$ cat src/rtl/cache_ctrl_if.sv
// Bus bundle for cache_ctrl: processor read port, memory refill port and LRU tracker port.
// Handshakes: a cpu read is taken when cpuReq && cpuReady at a rising edge; a memory read holds memReq until memAck is seen at an edge.
interface cache_ctrl_if #(
   parameter int TAG_W  = 8,
   parameter int DATA_W = 16
);
   logic              cpuReq;
   logic [TAG_W-1:0]  cpuAddr;
   logic              flush;
   logic              cpuReady;
   logic [DATA_W-1:0] cpuData;
   logic              cpuDone;
   logic              memReq;
   logic [TAG_W-1:0]  memAddr;
   logic              memAck;
   logic [DATA_W-1:0] memData;
   logic [1:0]        lruOut;
   logic [1:0]        lruIndex;
   logic              lruEnable;
   logic              lruHit;

   modport slave (
      input  cpuReq, cpuAddr, flush, memAck, memData, lruOut,
      output cpuReady, cpuData, cpuDone, memReq, memAddr, lruIndex, lruEnable, lruHit
   );

   modport master (
      output cpuReq, cpuAddr, flush, memAck, memData, lruOut,
      input  cpuReady, cpuData, cpuDone, memReq, memAddr, lruIndex, lruEnable, lruHit
   );
endinterface

$ cat src/rtl/cache_ctrl.sv
// Sequencing controller for a 4-line fully-associative read-only cache.
// Hits return stored data; misses refill a victim line from memory and report it to the LRU tracker.
module cache_ctrl #(
   parameter int TAG_W  = 8,
   parameter int DATA_W = 16
) (
   input  logic         clk,
   input  logic         reset,
   cache_ctrl_if.slave  bus,
   output logic [2:0]   state_o
);
   localparam logic [2:0] ST_IDLE   = 3'd0;
   localparam logic [2:0] ST_LOOKUP = 3'd1;
   localparam logic [2:0] ST_MISS   = 3'd2;
   localparam logic [2:0] ST_REFILL = 3'd3;
   localparam logic [2:0] ST_DONE   = 3'd4;

   logic [2:0]        state_q, state_d;
   logic [3:0]        valid_q, valid_d;
   logic [TAG_W-1:0]  req_addr_q, req_addr_d;
   logic [1:0]        victim_q, victim_d;
   logic [DATA_W-1:0] cpu_data_q, cpu_data_d;
   logic [TAG_W-1:0]  tag_q  [4];
   logic [DATA_W-1:0] data_q [4];

   logic       hit;
   logic [1:0] hit_idx;
   logic       has_free;
   logic [1:0] free_idx;
   logic       fill_we;
   logic       lookup_hit;
   logic       refill;

   // Descending scan so the lowest matching / lowest invalid index wins.
   always_comb begin
      hit      = 1'b0;
      hit_idx  = 2'd0;
      has_free = 1'b0;
      free_idx = 2'd0;
      for (int i = 3; i >= 0; i--) begin
         if (valid_q[i] && (tag_q[i] == req_addr_q)) begin
            hit     = 1'b1;
            hit_idx = 2'(i);
         end
         if (!valid_q[i]) begin
            has_free = 1'b1;
            free_idx = 2'(i);
         end
      end
   end

   assign fill_we = (state_q == ST_MISS) && bus.memAck;

   always_comb begin
      state_d    = state_q;
      valid_d    = valid_q;
      req_addr_d = req_addr_q;
      victim_d   = victim_q;
      cpu_data_d = cpu_data_q;
      case (state_q)
         ST_IDLE: begin
            if (bus.flush) begin
               valid_d = 4'b0000;
            end else if (bus.cpuReq) begin
               req_addr_d = bus.cpuAddr;
               state_d    = ST_LOOKUP;
            end
         end
         ST_LOOKUP: begin
            if (hit) begin
               cpu_data_d = data_q[hit_idx];
               state_d    = ST_DONE;
            end else begin
               victim_d = has_free ? free_idx : bus.lruOut;
               state_d  = ST_MISS;
            end
         end
         ST_MISS: begin
            if (bus.memAck) begin
               valid_d[victim_q] = 1'b1;
               cpu_data_d        = bus.memData;
               state_d           = ST_REFILL;
            end
         end
         ST_REFILL: state_d = ST_DONE;
         ST_DONE:   state_d = ST_IDLE;
         default:   state_d = ST_IDLE;
      endcase
   end

   always_ff @(posedge clk or posedge reset) begin
      if (reset) begin
         state_q    <= ST_IDLE;
         valid_q    <= 4'b0000;
         req_addr_q <= '0;
         victim_q   <= 2'd0;
         cpu_data_q <= '0;
      end else begin
         state_q    <= state_d;
         valid_q    <= valid_d;
         req_addr_q <= req_addr_d;
         victim_q   <= victim_d;
         cpu_data_q <= cpu_data_d;
      end
   end

   // Tag/data storage needs no reset: a line is only read once its valid bit is set.
   always_ff @(posedge clk) begin
      if (fill_we) begin
         tag_q[victim_q]  <= req_addr_q;
         data_q[victim_q] <= bus.memData;
      end
   end

   assign lookup_hit = (state_q == ST_LOOKUP) && hit;
   assign refill     = (state_q == ST_REFILL);

   assign bus.cpuReady  = (state_q == ST_IDLE);
   assign bus.cpuDone   = (state_q == ST_DONE);
   assign bus.cpuData   = cpu_data_q;
   assign bus.memReq    = (state_q == ST_MISS);
   assign bus.memAddr   = (state_q == ST_MISS) ? req_addr_q : '0;
   assign bus.lruEnable = lookup_hit || refill;
   assign bus.lruHit    = lookup_hit || refill;
   assign bus.lruIndex  = refill ? victim_q : (lookup_hit ? hit_idx : 2'd0);
   assign state_o       = state_q;
endmodule
$ cat src/flat_wrapper.sv
// flat-port wrapper written by rule: the top's interface ports become plain ports
module cache_ctrl_flat 
#(
   parameter int TAG_W  = 8,
   parameter int DATA_W = 16
)
  (clk, reset, state_o, bus_cpuReq, bus_cpuAddr, bus_flush, bus_memAck, bus_memData, bus_lruOut, bus_cpuReady, bus_cpuData, bus_cpuDone, bus_memReq, bus_memAddr, bus_lruIndex, bus_lruEnable, bus_lruHit);
  cache_ctrl_if #(.TAG_W(TAG_W), .DATA_W(DATA_W)) bus_i ();
  input  logic clk;
  input  logic reset;
  output logic [2:0] state_o;
  input wire logic [$bits(bus_i.cpuReq)-1:0] bus_cpuReq;
  input wire logic [$bits(bus_i.cpuAddr)-1:0] bus_cpuAddr;
  input wire logic [$bits(bus_i.flush)-1:0] bus_flush;
  input wire logic [$bits(bus_i.memAck)-1:0] bus_memAck;
  input wire logic [$bits(bus_i.memData)-1:0] bus_memData;
  input wire logic [$bits(bus_i.lruOut)-1:0] bus_lruOut;
  output wire logic [$bits(bus_i.cpuReady)-1:0] bus_cpuReady;
  output wire logic [$bits(bus_i.cpuData)-1:0] bus_cpuData;
  output wire logic [$bits(bus_i.cpuDone)-1:0] bus_cpuDone;
  output wire logic [$bits(bus_i.memReq)-1:0] bus_memReq;
  output wire logic [$bits(bus_i.memAddr)-1:0] bus_memAddr;
  output wire logic [$bits(bus_i.lruIndex)-1:0] bus_lruIndex;
  output wire logic [$bits(bus_i.lruEnable)-1:0] bus_lruEnable;
  output wire logic [$bits(bus_i.lruHit)-1:0] bus_lruHit;
  assign bus_i.cpuReq = bus_cpuReq;
  assign bus_i.cpuAddr = bus_cpuAddr;
  assign bus_i.flush = bus_flush;
  assign bus_i.memAck = bus_memAck;
  assign bus_i.memData = bus_memData;
  assign bus_i.lruOut = bus_lruOut;
  assign bus_cpuReady = bus_i.cpuReady;
  assign bus_cpuData = bus_i.cpuData;
  assign bus_cpuDone = bus_i.cpuDone;
  assign bus_memReq = bus_i.memReq;
  assign bus_memAddr = bus_i.memAddr;
  assign bus_lruIndex = bus_i.lruIndex;
  assign bus_lruEnable = bus_i.lruEnable;
  assign bus_lruHit = bus_i.lruHit;
  cache_ctrl #(.TAG_W(TAG_W), .DATA_W(DATA_W)) u_core (.clk(clk), .reset(reset), .bus(bus_i), .state_o(state_o));
endmodule
$ cat config.mk
export PLATFORM = asap7
export DESIGN_NAME = cache_ctrl_flat
export DESIGN_NICKNAME = d
export VERILOG_FILES = /design/src/rtl/cache_ctrl_if.sv /design/src/rtl/cache_ctrl.sv /design/src/flat_wrapper.sv
export SDC_FILE = /design/constraint.sdc
export NUM_CORES = 1
export LEC_CHECK = 0
export BUFFER_PORTS_ARGS = -buffer_cell BUFx2_ASAP7_75t_R
export CAP_MARGIN = 20
export CORE_MARGIN = 2
export CORE_UTILIZATION = 30
export CORNER = BC
export CTS_CLUSTER_DIAMETER = 30
export DETAILED_ROUTE_END_ITERATION = 6
export GPL_ROUTABILITY_DRIVEN = 0
export PLACE_DENSITY = 0.54
export SLEW_MARGIN = 20
export SYNTH_ARGS = -nofsm -noshare
export SYNTH_HDL_FRONTEND = slang
export SYNTH_SLANG_ARGS = --single-unit
$ cat constraint.sdc
# times in ps, capacitances in fF
create_clock -name clk -period 610 [get_ports clk]
set_input_delay 122 -clock clk [delete_from_list [all_inputs] [get_ports clk]]
set_output_delay 122 -clock clk [all_outputs]
set_load 0.5 [all_outputs]
[Word level (Yosys, flattened, before mapping)]
Memory sizes are Yosys's and may differ from the RTL's.
Cells that the tools add are included.
Operators by class
  eq/ne operators: 13
  order comparisons: 2
  mux-type cells: 35
  bitwise logic cells: 3
  reductions and logical operators: 16
Operator list (count)
  $eq 8x8->1: 4
  $mux 16: 2
  $pmux 16 s2: 1
  $mux 2: 11
  $mux 3: 4
  $pmux 3 s4: 1
  $reduce_and 3->1: 4
  $mux 1: 11
  $mux 4: 2
  $mux 8: 1
  $ne 2x2->1 const B: 4
  $pmux 4 s2: 1
  $logic_and 1x1->1: 7
  $eq 3x2->1 const B: 2
  $or 4x4->4: 1
  $reduce_bool 2->1: 2
  $eq 3x1->1 const B: 1
  $eq 3x3->1 const B: 1
  $logic_not 3->1: 1
  $lt 2x3->1 const B: 1
  $demux 1 s2: 1
  $ge 2x1->1 const B: 1
  $ne 2x1->1 const B: 1
  $not 1->1: 2
  other kinds (2): 2
Word-level totals
  register bits after elaboration: 33
  bits of input ports: 31
  output and inout port bits: 34
  memories kept: 2
  RAM bits: 96
Memory list
  u_core.data_q: depth 4, width 16, read ports 1, clocked after memory_dff 0, wr ports 1, line cache_ctrl.sv:24  | logic [DATA_W-1:0] data_q [4];
  u_core.tag_q: depth 4, width 8, read ports 4, clocked after memory_dff 0, wr ports 1, line cache_ctrl.sv:23  | logic [TAG_W-1:0] tag_q [4];

[Longest topological paths before layout]
Gate-level depths: netlist of run 1.
  word-level depth: 9
  gate-level depth with buffers: 11
  depth with buffers taken out: 7

[Worst setup path after synthesis of run 1]
No wires, ideal clock.
  path type: register to output
  from: reg u_core.req_addr_q[6]
  to: out bus_lruHit
  required time: 488.0 ps
  arrival time: 262.0 ps
  stages on the path, launching flop included: 11
  path slack: 226.0 ps
  cells stage by stage: DFFASRHQNx1 > INVx1 > OA222x2 > AND4x1 > BUFx2 > AOI21x1 > AOI21x1 > BUFx2 > INVx1 > NAND2x1 > BUFx2
On the way
  word-level cells in the longest chain between the ends: 8
Ends and longest elaborated chain
  start, declared: line cache_ctrl.sv:20  | logic [TAG_W-1:0] req_addr_q, req_addr_d;
  start signal, assigned: line cache_ctrl.sv:101  | req_addr_q <= req_addr_d;
  $eq 8x8->1: line cache_ctrl.sv:41  | if (valid_q[i] && (tag_q[i] == req_addr_q)) begin
  $logic_and 1x1->1: line cache_ctrl.sv:41
  $mux 1 (3 in a row): line cache_ctrl.sv:41
  $mux 1 (*): line cache_ctrl.sv:41
  $logic_and 1x1->1 (*): line cache_ctrl.sv:115  | assign lookup_hit = (state_q == ST_LOOKUP) && hit;
  $logic_or 1x1->1 (*)
  end, declared: line flat_wrapper.sv:25  | output wire logic [$bits(bus_i.lruHit)-1:0] bus_lruHit;
Mark *: on every way between the ends. The rest lies on a longest branch, timed or not.

[Final worst setup path of run 1]
  from: reg u_core.req_addr_q[1]
  to: out bus_lruEnable
On the way
  word-level cells in the longest chain between the ends: 8
Ends and longest elaborated chain
  $eq 8x8->1: line cache_ctrl.sv:41
  $logic_and 1x1->1: line cache_ctrl.sv:41
  $mux 1 (3 in a row): line cache_ctrl.sv:41
  $mux 1 (*): line cache_ctrl.sv:41
  $logic_and 1x1->1 (*): line cache_ctrl.sv:115
  $logic_or 1x1->1 (*): line cache_ctrl.sv:123  | assign bus.lruEnable = lookup_hit || refill;
  end, declared: line flat_wrapper.sv:24  | output wire logic [$bits(bus_i.lruEnable)-1:0] bus_lruEnable;
Marks and branches as above.

==> key figures, run 1 <==
Synth
  – Cell Area, Synth: 94.6 µm²
  – Post-synthesis sequential area ratio: 42.8%
  – Syn Area/Cell: 0.136 µm²
  – Ys async rst share: 25.6%
  – Most common flop cell mapped by yosys: DFFHQNx1
  – Post-Synthesis Cells: 695
  – Synth warn: 1
  – Yosys top cell area share: 29.6%
  – Area contributors post-synth: DFFHQNx1, DFFASRHQNx1, AO21x1
  – Area leader, netlist: DFFHQNx1
  – Netlist cell types: 38
  – Yosys reg bits: 129

Placement
  – Placed cell area: 101 µm²
  – Port Buffers: 64
  – HPWL Detailed: 1.52 mm

Critical path
  – Crit path from: u_core.req_addr_q[1]
  – R2R Setup Slk: 216 ps
  – CP cell instances: XOR2x2 -> OR5x1 -> OA21x2 -> AOI21x1 -> BUFx3 -> INVx1 -> NAND2x1 -> BUFx2
  – CP max stage cell: DFFASRHQNx1
  – FF-to-FF Start: u_core.req_addr_q[6]
  – Setup crit start kind: flip-flop
  – Worst setup EP type: primary output
  – Worst EP required: 488 ps
  – Worst R2R End: u_core.bus.cpuData[12]
  – Crit path max-delay family: simple AND/OR/NAND/NOR gates
  – Crit path DAT: 373 ps
  – Worst Reg-to-Reg Cells: 7
  – Critical Path Sink: bus_lruEnable
  – Maximum fanout along the worst path: 18
  – Slowest stage delay, CP: 73 ps
  – WP buf/inv: 3
  – Critical path depth in cells: 8
  – Crit Path Category: reg -> out

Clock tree
  – Clock transition at path regs: 11 ps
  – Clock Path Buffers: 2
  – Clock Latency Late Sink: 63 ps
  – Post-CTS Setup Inserts: 0
  – Root Driver: BUFx4
  – CTS tree: done
  – CTS resizes: 0
  – Clock tree sinks: 129
  – CTS H-tree lvls: 4
  – Total CTS buffers: 17
  – Hold buffer count at CTS: 0

Global routing
  – Total track usage: 5.51%
  – Largest net degree at the start of global routing: 41
  – M4 GRT Util: 1.60%
  – Busiest layer in global routing: M2
  – M3 Track Usage GR: 10.4%
  – Vias in the first global route: 5604
  – Grt total ovfl: 0
  – M2 usage: 13.3%
  – First-pass GRT wire length: 3.28 mm

Final layout
  – Antenna Cells: 0
  – Most common library cell in the layout ignoring fill and taps: DFFHQNx1
  – Fin nets: 797
  – Share of cells above drive strength 1: 33.8%
  – FILL cells: 1436
  – Most frequent cells in the layout: DFFHQNx1, AO21x1, NOR2x1, BUFx2, AND2x2
  – Design Area, Final: 107 µm²
  – Area growth, synth to finish: 13.5%

Die
  – Die Footprint: 474 µm²
  – IO Count: 65
  – Core area: 310 µm²
  – Initial core utilization: 30.5%
  – Die Wd: 21.8 µm
  – Die Span Y: 21.8 µm
  – Row count: 65

STA
  – Final Setup Violations: 0
  – WHS: 37.9 ps
  – Setup TNS: 0 ps
  – Max Clock Freq: 2.02 GHz
  – Worst Tran Pin Value: 182 ps
  – RSZ-0062 raised after global routing: no
  – Hold Vio Cnt, Final: 0
  – Fin crit period: 495 ps
  – Worst relative slew slack: 43.0%
  – Slew Limit Fails: 0
  – Final period util: 81.2%
  – Worst-case clock skew: 3.34 ps

Power and ir drop
  – Max VDD drop: 3.14 mV
  – Reg power frac: 40.8%
  – Internal: 1.20 mW
  – Comb pwr share: 36.6%
  – PwrDens: 16500 nW/µm²
  – P_sw: 567 µW
  – P_leak: 67.1 nW
  – Net Sw Frac: 32.0%
  – Clk pwr share: 22.7%

Detailed routing
  – DR iter-0 viols: 100
  – Router iterations before antenna repair: 4
  – Wirelength per Cell: 2.39 µm
  – M3 WL: 992 µm
  – WL M2: 998 µm
  – Vias after detailed routing: 6226
  – Vias/cell: 6.85
  – DRC: 0
  – Final ANT Viol Nets: 0
  – WL M4: 123 µm
  – WL final: 2.17 mm

Min path
  – Hold Crit Class: reg -> reg

Flow run
  – Max Cap Viol: 0

Run status
  – Run status: finished clean
metrics by stage:
stage               utilization, %  setup slack [ps]  power [mW]  instances
floorplan                        -               226        1.29        727
global placement              32.4               180        1.38        873
detailed placement            32.6               179        1.38        875
CTS                           34.5               111        1.78        907
global route                  34.7              97.8        1.83        909
finish                        34.7               115        1.77        909
state kept, by name, indices dropped and copies added (netlist names):
signal              flops
u_core.data_q          64
u_core.tag_q           32
u_core.bus.cpuData     16
u_core.req_addr_q       8
u_core.valid_q          4
u_core.state_o          3
u_core.victim_q         2
kinds of logic (layout without fill, tap and decap cells):
logic type      after synthesis  in the layout  synth area share (%)
xor+xnor                     25             25                  4.25
compound gates              198            198                  22.1
simple gates                254            254                  24.5
buf+inv                      88            140                  6.32
flops                       129            129                  42.8
other cells                   1             33                0.0462
metal layers:
layer,up-vias,share of wire [%]
M1,2464,-
M2,3498,46
M3,213,46
M4,51,5.7
M5,0,2.5
M6,0,0
M7,-,0
Yosys cell counts, types with 4 or more instances:
master       count
OR4x1           15
XOR2x2          13
NOR2x1          72
AND3x1          12
DFFHQNx1        96
OR5x1            5
AND2x2          60
INVx1           34
AOI22x1         16
XNOR2x2         11
OA211x2         12
BUFx2           43
NAND2x1         51
BUFx3            4
AND4x1          19
OA21x2          56
OR3x1           14
DFFASRHQNx1     33
AOI21x1         27
AO21x1          76
area by class of cell:
type | count | area, µm² | share of cell area (%)
clock buffer | 27 | 5.72 | 5.32
clock inverter | 5 | 0.335 | 0.312
inverter | 35 | 1.56 | 1.45
multi-input combinational | 477 | 48.1 | 44.8
sequential | 129 | 40.5 | 37.7
tap | 130 | 3.79 | 3.53
tie | 33 | 1.44 | 1.34
timing repair buffer | 73 | 5.95 | 5.54
worst min path at each step:
stage / from / endpoint / slack, ps / depth (start not counted)
after CTS: u_core.tag_q[0][4] / u_core.tag_q[0][4] / 38 / 1
after detailed placement: u_core.tag_q[1][3] / u_core.tag_q[1][3] / 38 / 1
after global placement: u_core.tag_q[0][4] / u_core.tag_q[0][4] / 37 / 1
after floorplan: u_core.tag_q[0][4] / u_core.tag_q[0][4] / 36 / 1
after global routing: u_core.tag_q[0][4] / u_core.tag_q[0][4] / 38 / 1
final: u_core.tag_q[0][4] / u_core.tag_q[0][4] / 38 / 1
power groups by stage:
stage | Clock [mW] | Sequential [mW] | Combinational, mW
finish | 0.401 | 0.722 | 0.648
detailed placement | 0 | 0.734 | 0.650
global placement | 0 | 0.733 | 0.645
global route | 0.416 | 0.733 | 0.684
floorplan | 0 | 0.693 | 0.593
CTS | 0.406 | 0.724 | 0.653
Power figures use the tool's default switching activity.
==> inputs of run 2 (changes only) <==
--- a/config.mk
+++ b/config.mk
@@ -13,7 +13,7 @@
 export CTS_CLUSTER_DIAMETER = 30
 export DETAILED_ROUTE_END_ITERATION = 6
 export GPL_ROUTABILITY_DRIVEN = 0
-export PLACE_DENSITY = 0.54
+export PLACE_DENSITY = 0.56
 export SLEW_MARGIN = 20
 export SYNTH_ARGS = -nofsm -noshare
 export SYNTH_HDL_FRONTEND = slang
==> constraint.sdc (replaced) <==
# times in ps, capacitances in fF
create_clock -name clk -period 450 [get_ports clk]
set_input_delay 90 -clock clk [delete_from_list [all_inputs] [get_ports clk]]
set_output_delay 90 -clock clk [all_outputs]
set_load 0.5 [all_outputs]
==> run 2 against run 1 <==
  * Non-clock buffer count unchanged
  * Worst setup slack got worse by 97 ps
  * Global-route usage decreased by 0.13 points
  * Die area unchanged
  * Count of clock-buffer cells in the layout increased by 2
  * Power increased by 31%
  * Utilization decreased by 0.36 points
  * Wire length decreased by 2.9%
  * Hold slack improved by 0.15 ps
  * Sequential cell count unchanged
  * Critical endpoint is now bus_lruHit
  * Highest routed layer unchanged
==> key figures, run 2 (synthesis gave the netlist of run 1 again) <==
Die
  – Row count: 65 (unchanged)
  – Core area: 310 µm² (unchanged)
  – IO Count: 65 (unchanged)
  – Die Footprint: 474 µm² (unchanged)
  – Die Wd: 21.8 µm (unchanged)
  – Initial core utilization: 30.5% (unchanged)
  – Die Span Y: 21.8 µm (unchanged)

Global routing
  – Largest net degree at the start of global routing: 41 (unchanged)
  – Vias in the first global route: 5632 (+0.50%)
  – First-pass GRT wire length: 3.25 mm (-1.0%)
  – Total track usage: 5.38% (-0.13 points)
  – Grt total ovfl: 0 (unchanged)

Final layout
  – Design Area, Final: 106 µm² (-1.0%)
  – Area growth, synth to finish: 12.3%
  – Fin nets: 797 (unchanged)
  – Max FFs per register: 64 (unchanged)
  – Biggest register: u_core.data_q
  – FILL cells: 1459 (+1.6%)
  – Most common library cell in the layout ignoring fill and taps: DFFHQNx1
  – Most frequent cells in the layout: DFFHQNx1, AO21x1, NOR2x1, BUFx2, AND2x2
  – Share of cells above drive strength 1: 33.8% (+0.043 points)
  – Antenna Cells: 0 (unchanged)

Detailed routing
  – WL final: 2.11 mm (-2.9%)
  – DRC: 0 (unchanged)
  – DR iter-0 viols: 103 (+3.0%)
  – Router iterations before antenna repair: 4 (unchanged)
  – Vias/cell: 6.87 (+0.30%)
  – Wirelength per Cell: 2.32 µm (-2.8%)
  – Vias after detailed routing: 6238 (+0.19%)
  – Final ANT Viol Nets: 0 (unchanged)

STA
  – Final period util: 96.1%
  – Worst-case clock skew: 5.06 ps (+1.71 ps)
  – Worst relative slew slack: 52.2% (+9.2 points)
  – Final Setup Violations: 0 (unchanged)
  – Max Clock Freq: 2.31 GHz
  – Slew Limit Fails: 0 (unchanged)
  – Hold Vio Cnt, Final: 0 (unchanged)
  – Fin crit period: 432 ps
  – Setup TNS: 0 ps (unchanged)
  – RSZ-0062 raised after global routing: no
  – Worst Tran Pin Value: 153 ps (-29.3 ps)

Critical path
  – Worst setup EP type: primary output
  – Crit Path Category: reg -> out
  – Crit path DAT: 342 ps (-31 ps)
  – CP max stage cell: DFFASRHQNx1
  – Crit path max-delay family: compound AO/OA/AOI/OAI gates
  – Maximum fanout along the worst path: 17 (-1)
  – Setup crit start kind: flip-flop
  – CP cell instances: INVx3 -> AO22x1 -> OR5x1 -> OA21x2 -> AOI21x1 -> INVx1 -> NAND2x1 -> BUFx2
  – Worst EP required: 360 ps (-128 ps)
  – WP buf/inv: 3 (unchanged)
  – Slowest stage delay, CP: 69 ps (-4 ps)

Power and ir drop
  – P_leak: 65.8 nW (-1.9%)
  – Max VDD drop: 3.50 mV (+11%)
  – PwrDens: 21800 nW/µm² (+32%)

Clock tree
  – CTS resizes: 0 (unchanged)
  – CTS tree: done
  – CTS H-tree lvls: 4 (unchanged)
  – Clock transition at path regs: 11 ps (about the same)
  – Clock Path Buffers: 2 (unchanged)
  – Clock tree sinks: 129 (unchanged)
  – Clock Latency Late Sink: 64 ps (about the same)
  – Total CTS buffers: 17 (unchanged)
  – Root Driver: BUFx4
  – Hold buffer count at CTS: 0 (unchanged)
  – Post-CTS Setup Inserts: 0 (unchanged)

Placement
  – Placed cell area: 101 µm² (-0.26%)
  – Port Buffers: 64 (unchanged)
  – HPWL Detailed: 1.51 mm (-1.0%)

Flow run
  – Max Cap Viol: 0 (unchanged)

Run status
  – Run status: finished clean

Min path
  – Hold Crit Class: reg -> reg
[run 2: changes by cell type in the layout (fill, tap and decap cells not counted)]
cell,before,now
BUFx24,2,0
BUFx2,65,68
BUFx6f,0,1
BUFx8,0,3
BUFx3,5,7
BUFx10,19,17
BUFx12,6,3
INVx1,35,34
INVx3,5,3
[run 2: area by class of cell]
| type | count | area, µm² | share of cell area, % |
|---|---|---|---|
| Clock buffer | 29 | 5.12 | 4.81 |
| Multi-Input combinational cell | 477 | 48.1 | 45.3 |
| Timing Repair Buffer | 73 | 5.63 | 5.29 |
| Tie cell | 33 | 1.44 | 1.36 |
| Sequential cell | 129 | 40.5 | 38.1 |
| Inverter | 35 | 1.56 | 1.47 |
| Tap cell | 130 | 3.79 | 3.57 |
| Clock inverter | 2 | 0.146 | 0.137 |
[run 2: per-layer routing]
| layer | share of wire (%) | vias up | GRT usage [%] | wire [µm] |
|---|---|---|---|---|
| M3 | 43 | 224 | 9.30 | 913 |
| M5 | 2.8 | 0 | 1.58 | 58 |
| M2 | 47 | 3491 | 13.9 | 990 |
| M4 | 6.7 | 59 | 1.60 | 142 |
| M6 | 0 | 0 | 0 | 0 |
| M1 | - | 2464 | - | - |
| M7 | 0 | - | 0 | 0 |
[run 2: per-stage QoR]
step | util [%] | cells | hold slack (ps) | setup slack (ps) | power, mW
2_1_floorplan | - | 727 | 36.3 | 98.0 | 1.74
5_1_grt | 34.3 | 908 | 37.3 | 0.804 | 2.40
3_5_place_dp | 32.5 | 875 | 37.6 | 81.7 | 1.86
3_3_place_gp | 32.5 | 875 | 37.3 | 84.9 | 1.85
6_report | 34.3 | 908 | 38.0 | 17.5 | 2.32
4_1_cts | 34.2 | 906 | 38.2 | 14.5 | 2.33
[run 2: where the power goes]
group	internal [mW]	switching, mW	total, mW	leakage [nW]
clock	0.308	0.173	0.481	4.79
combinational	0.483	0.376	0.859	43.4
sequential	0.782	0.199	0.981	17.6
total	1.57	0.747	2.32	65.8
[run 2: path summary, 6_finish.rpt]
| path | start | end | slack (ps) | depth (start not counted) |
|---|---|---|---|---|
| worst max-delay path | u_core.req_addr_q[0] | bus_lruHit | 18 | 8 |
| worst min-delay path | u_core.tag_q[1][1] | u_core.tag_q[1][1] | 38 | 1 |
| worst max register to register | u_core.req_addr_q[6] | u_core.bus.cpuData[6] | 81 | 7 |
| worst min register to register | u_core.tag_q[1][1] | u_core.tag_q[1][1] | 38 | 1 |
| max in group asynchronous | reset | u_core.bus.cpuData[12] | 337 | 4 |
| min in group asynchronous | reset | u_core.req_addr_q[5] | 38 | 2 |
==> inputs of run 3 (changes only) <==
--- a/config.mk
+++ b/config.mk
@@ -14,6 +14,7 @@
 export DETAILED_ROUTE_END_ITERATION = 6
 export GPL_ROUTABILITY_DRIVEN = 0
 export PLACE_DENSITY = 0.56
+export REMOVE_ABC_BUFFERS = 1
 export SLEW_MARGIN = 20
 export SYNTH_ARGS = -nofsm -noshare
 export SYNTH_HDL_FRONTEND = slang
==> run 3 against run 2 <==
  * Sequential share of layout area decreased by 0.57 points
  * Die area unchanged
  * Final cell count increased by 1.2%
  * First-iteration DRC count increased by 41%
  * Cell area increased by 1.5%
  * Via count increased by 0.37%
  * Power increased by 2.9%
  * Clock power increased by 8.7%
  * Wire length about the same
  * Register-to-register slack got worse by 4 ps
  * Hold slack got worse by 0.77 ps
  * Sequential power decreased by 0.9%
  * Critical path type unchanged
  * Largest power group unchanged
==> key figures, run 3 (synthesis gave the netlist of run 1 again) <==
Run status
  – Run status: finished clean

Clock tree
  – CTS H-tree lvls: 4 (unchanged)
  – Clock Latency Late Sink: 63 ps (about the same)
  – Clock transition at path regs: 11 ps (about the same)
  – Total CTS buffers: 17 (unchanged)
  – Root Driver: BUFx4
  – Hold buffer count at CTS: 0 (unchanged)
  – CTS tree: done
  – Clock tree sinks: 129 (unchanged)
  – Clock Path Buffers: 2 (unchanged)

Die
  – IO Count: 65 (unchanged)
  – Die Span Y: 21.8 µm (unchanged)
  – Row count: 65 (unchanged)
  – Core area: 310 µm² (unchanged)
  – Initial core utilization: 30.5% (unchanged)
  – Die Wd: 21.8 µm (unchanged)
  – Die Footprint: 474 µm² (unchanged)

Global routing
  – Grt total ovfl: 0 (unchanged)
  – First-pass GRT wire length: 3.21 mm (-0.96%)
  – Vias in the first global route: 5746 (+2.0%)
  – Total track usage: 5.40% (+0.025 points)
  – Largest net degree at the start of global routing: 40 (-2.4%)

Final layout
  – Biggest register: u_core.data_q
  – Area growth, synth to finish: 14.0%
  – FILL cells: 1500 (+2.8%)
  – Most frequent cells in the layout: DFFHQNx1, AO21x1, NOR2x1, BUFx2, AND2x2
  – Most common library cell in the layout ignoring fill and taps: DFFHQNx1
  – Fin nets: 807 (+1.3%)
  – Share of cells above drive strength 1: 34.9% (+1.0 points)
  – Antenna Cells: 0 (unchanged)
  – Design Area, Final: 108 µm² (+1.5%)
  – Max FFs per register: 64 (unchanged)
  – Final Util: 34.8% (+0.52 points)

Critical path
  – Worst EP required: 360 ps (about the same)
  – Setup crit start kind: flip-flop
  – Maximum fanout along the worst path: 17 (unchanged)
  – R2R Setup Slk: 77 ps (-4 ps)
  – Worst setup EP type: primary output
  – Crit Path Category: reg -> out
  – Crit path DAT: 338 ps (-4 ps)

STA
  – Hold Vio Cnt, Final: 0 (unchanged)
  – RSZ-0062 raised after global routing: no
  – Setup TNS: 0 ps (unchanged)
  – Worst Slack Setup Final: 21.8 ps (+4.28 ps)
  – Fin crit period: 428 ps (-4.28 ps)
  – Max Clock Freq: 2.34 GHz (+1.0%)
  – Worst relative slew slack: 60.7% (+8.5 points)
  – Final Setup Violations: 0 (unchanged)
  – Worst-case clock skew: 3.99 ps (-1.07 ps)
  – Final period util: 95.2% (-0.95 points)
  – Worst Tran Pin Value: 126 ps (-27.3 ps)
  – Slew Limit Fails: 0 (unchanged)

Placement
  – Pre-CTS WS: 77.3 ps (-4.43 ps)
  – Port Buffers: 64 (unchanged)
  – Placed cell area: 101 µm² (+0.67%)
  – HPWL Detailed: 1.48 mm (-2.1%)

Flow run
  – Max Cap Viol: 0 (unchanged)

Power and ir drop
  – PwrDens: 22100 nW/µm² (+1.3%)
  – Net Sw Frac: 32.1% (-0.080 points)
  – P_leak: 67.4 nW (+2.4%)
  – Max VDD drop: 3.58 mV (+2.3%)
  – Total design power: 2.39 mW (+2.9%)
  – P_sw: 767 µW (+2.6%)
  – Clk pwr share: 21.9% (+1.2 points)
  – Comb pwr share: 37.4% (+0.4 points)
  – Internal: 1.62 mW (+3.0%)
  – Reg power frac: 40.7% (-1.6 points)

Detailed routing
  – Vias after detailed routing: 6261 (+0.37%)
  – Router iterations before antenna repair: 4 (unchanged)
  – Final ANT Viol Nets: 0 (unchanged)
  – DR iter-0 viols: 145 (+41%)
  – Wirelength per Cell: 2.29 µm (-1.2%)
  – WL final: 2.10 mm (about the same)
  – WL M4: 125 µm (-12%)
  – Max layer used: M5
  – DRC: 0 (unchanged)
  – M3 WL: 1.01 mm (+11%)
  – WL M2: 893 µm (-9.8%)
  – Vias/cell: 6.81 (-0.83%)

Min path
  – Hold Crit Class: in -> async
## run 3: worst max-delay path, stage by stage (launching register included)
cell and delay [ps]:
DFFASRHQNx1 70, INVx3 18, AO22x1 23, OR5x2 54, OA21x2 44, AOI21x1 17, INVx1 12, NAND2x1 13
BUFx2 15
## run 3: final timing paths
check	start	endpoint	cells after the start
setup / recovery	u_core.req_addr_q[0]	bus_lruEnable	8
hold / removal	reset	u_core.state_o[2]	2
setup reg to reg	u_core.req_addr_q[6]	u_core.bus.cpuData[5]	8
hold reg to reg	u_core.tag_q[1][3]	u_core.tag_q[1][3]	1
max in group asynchronous	reset	u_core.bus.cpuData[9]	3
min in group clk	u_core.tag_q[1][3]	u_core.tag_q[1][3]	1
## run 3: final cells by class
cell class | count | area, µm² | area share (%)
multi-input cells | 477 | 48.1 | 44.6
flip-flops and latches | 129 | 40.5 | 37.5
repair buffers | 83 | 6.65 | 6.16
clock buffers | 28 | 5.53 | 5.12
well taps | 130 | 3.79 | 3.51
inverters | 35 | 1.56 | 1.45
tie cells | 33 | 1.44 | 1.34
clock inverters | 4 | 0.306 | 0.284
## run 3: through the flow
step                hold WS, ps  cells
CTS                        35.1    911
finish                     37.3    919
global placement           37.4    877
global route               33.7    919
detailed placement         37.7    879
floorplan                  36.4    674
## run 3: metal layers
| metal | vias to the layer above | track usage [%] |
|---|---|---|
| M7 | - | 0 |
| M6 | 0 | 0 |
| M5 | 0 | 1.93 |
| M4 | 65 | 1.54 |
| M3 | 259 | 10.6 |
| M2 | 3452 | 12.2 |
| M1 | 2485 | - |
## run 3: timing repair
item / 4_1_cts / 5_1_grt
endpoints found under the hold margin: 0 / 0
setup buffers: 0 / 8
endpoints found under the setup margin: 0 / 2
resized for setup: 0 / 1
## run 3: power groups by stage
stage | Clock (mW) | Combinational, mW | Sequential, mW
2_1_floorplan | 0 | 0.730 | 0.970
3_3_place_gp | 0 | 0.864 | 0.998
3_5_place_dp | 0 | 0.869 | 0.995
4_1_cts | 0.530 | 0.872 | 0.983
5_1_grt | 0.544 | 0.939 | 0.987
6_report | 0.523 | 0.892 | 0.972
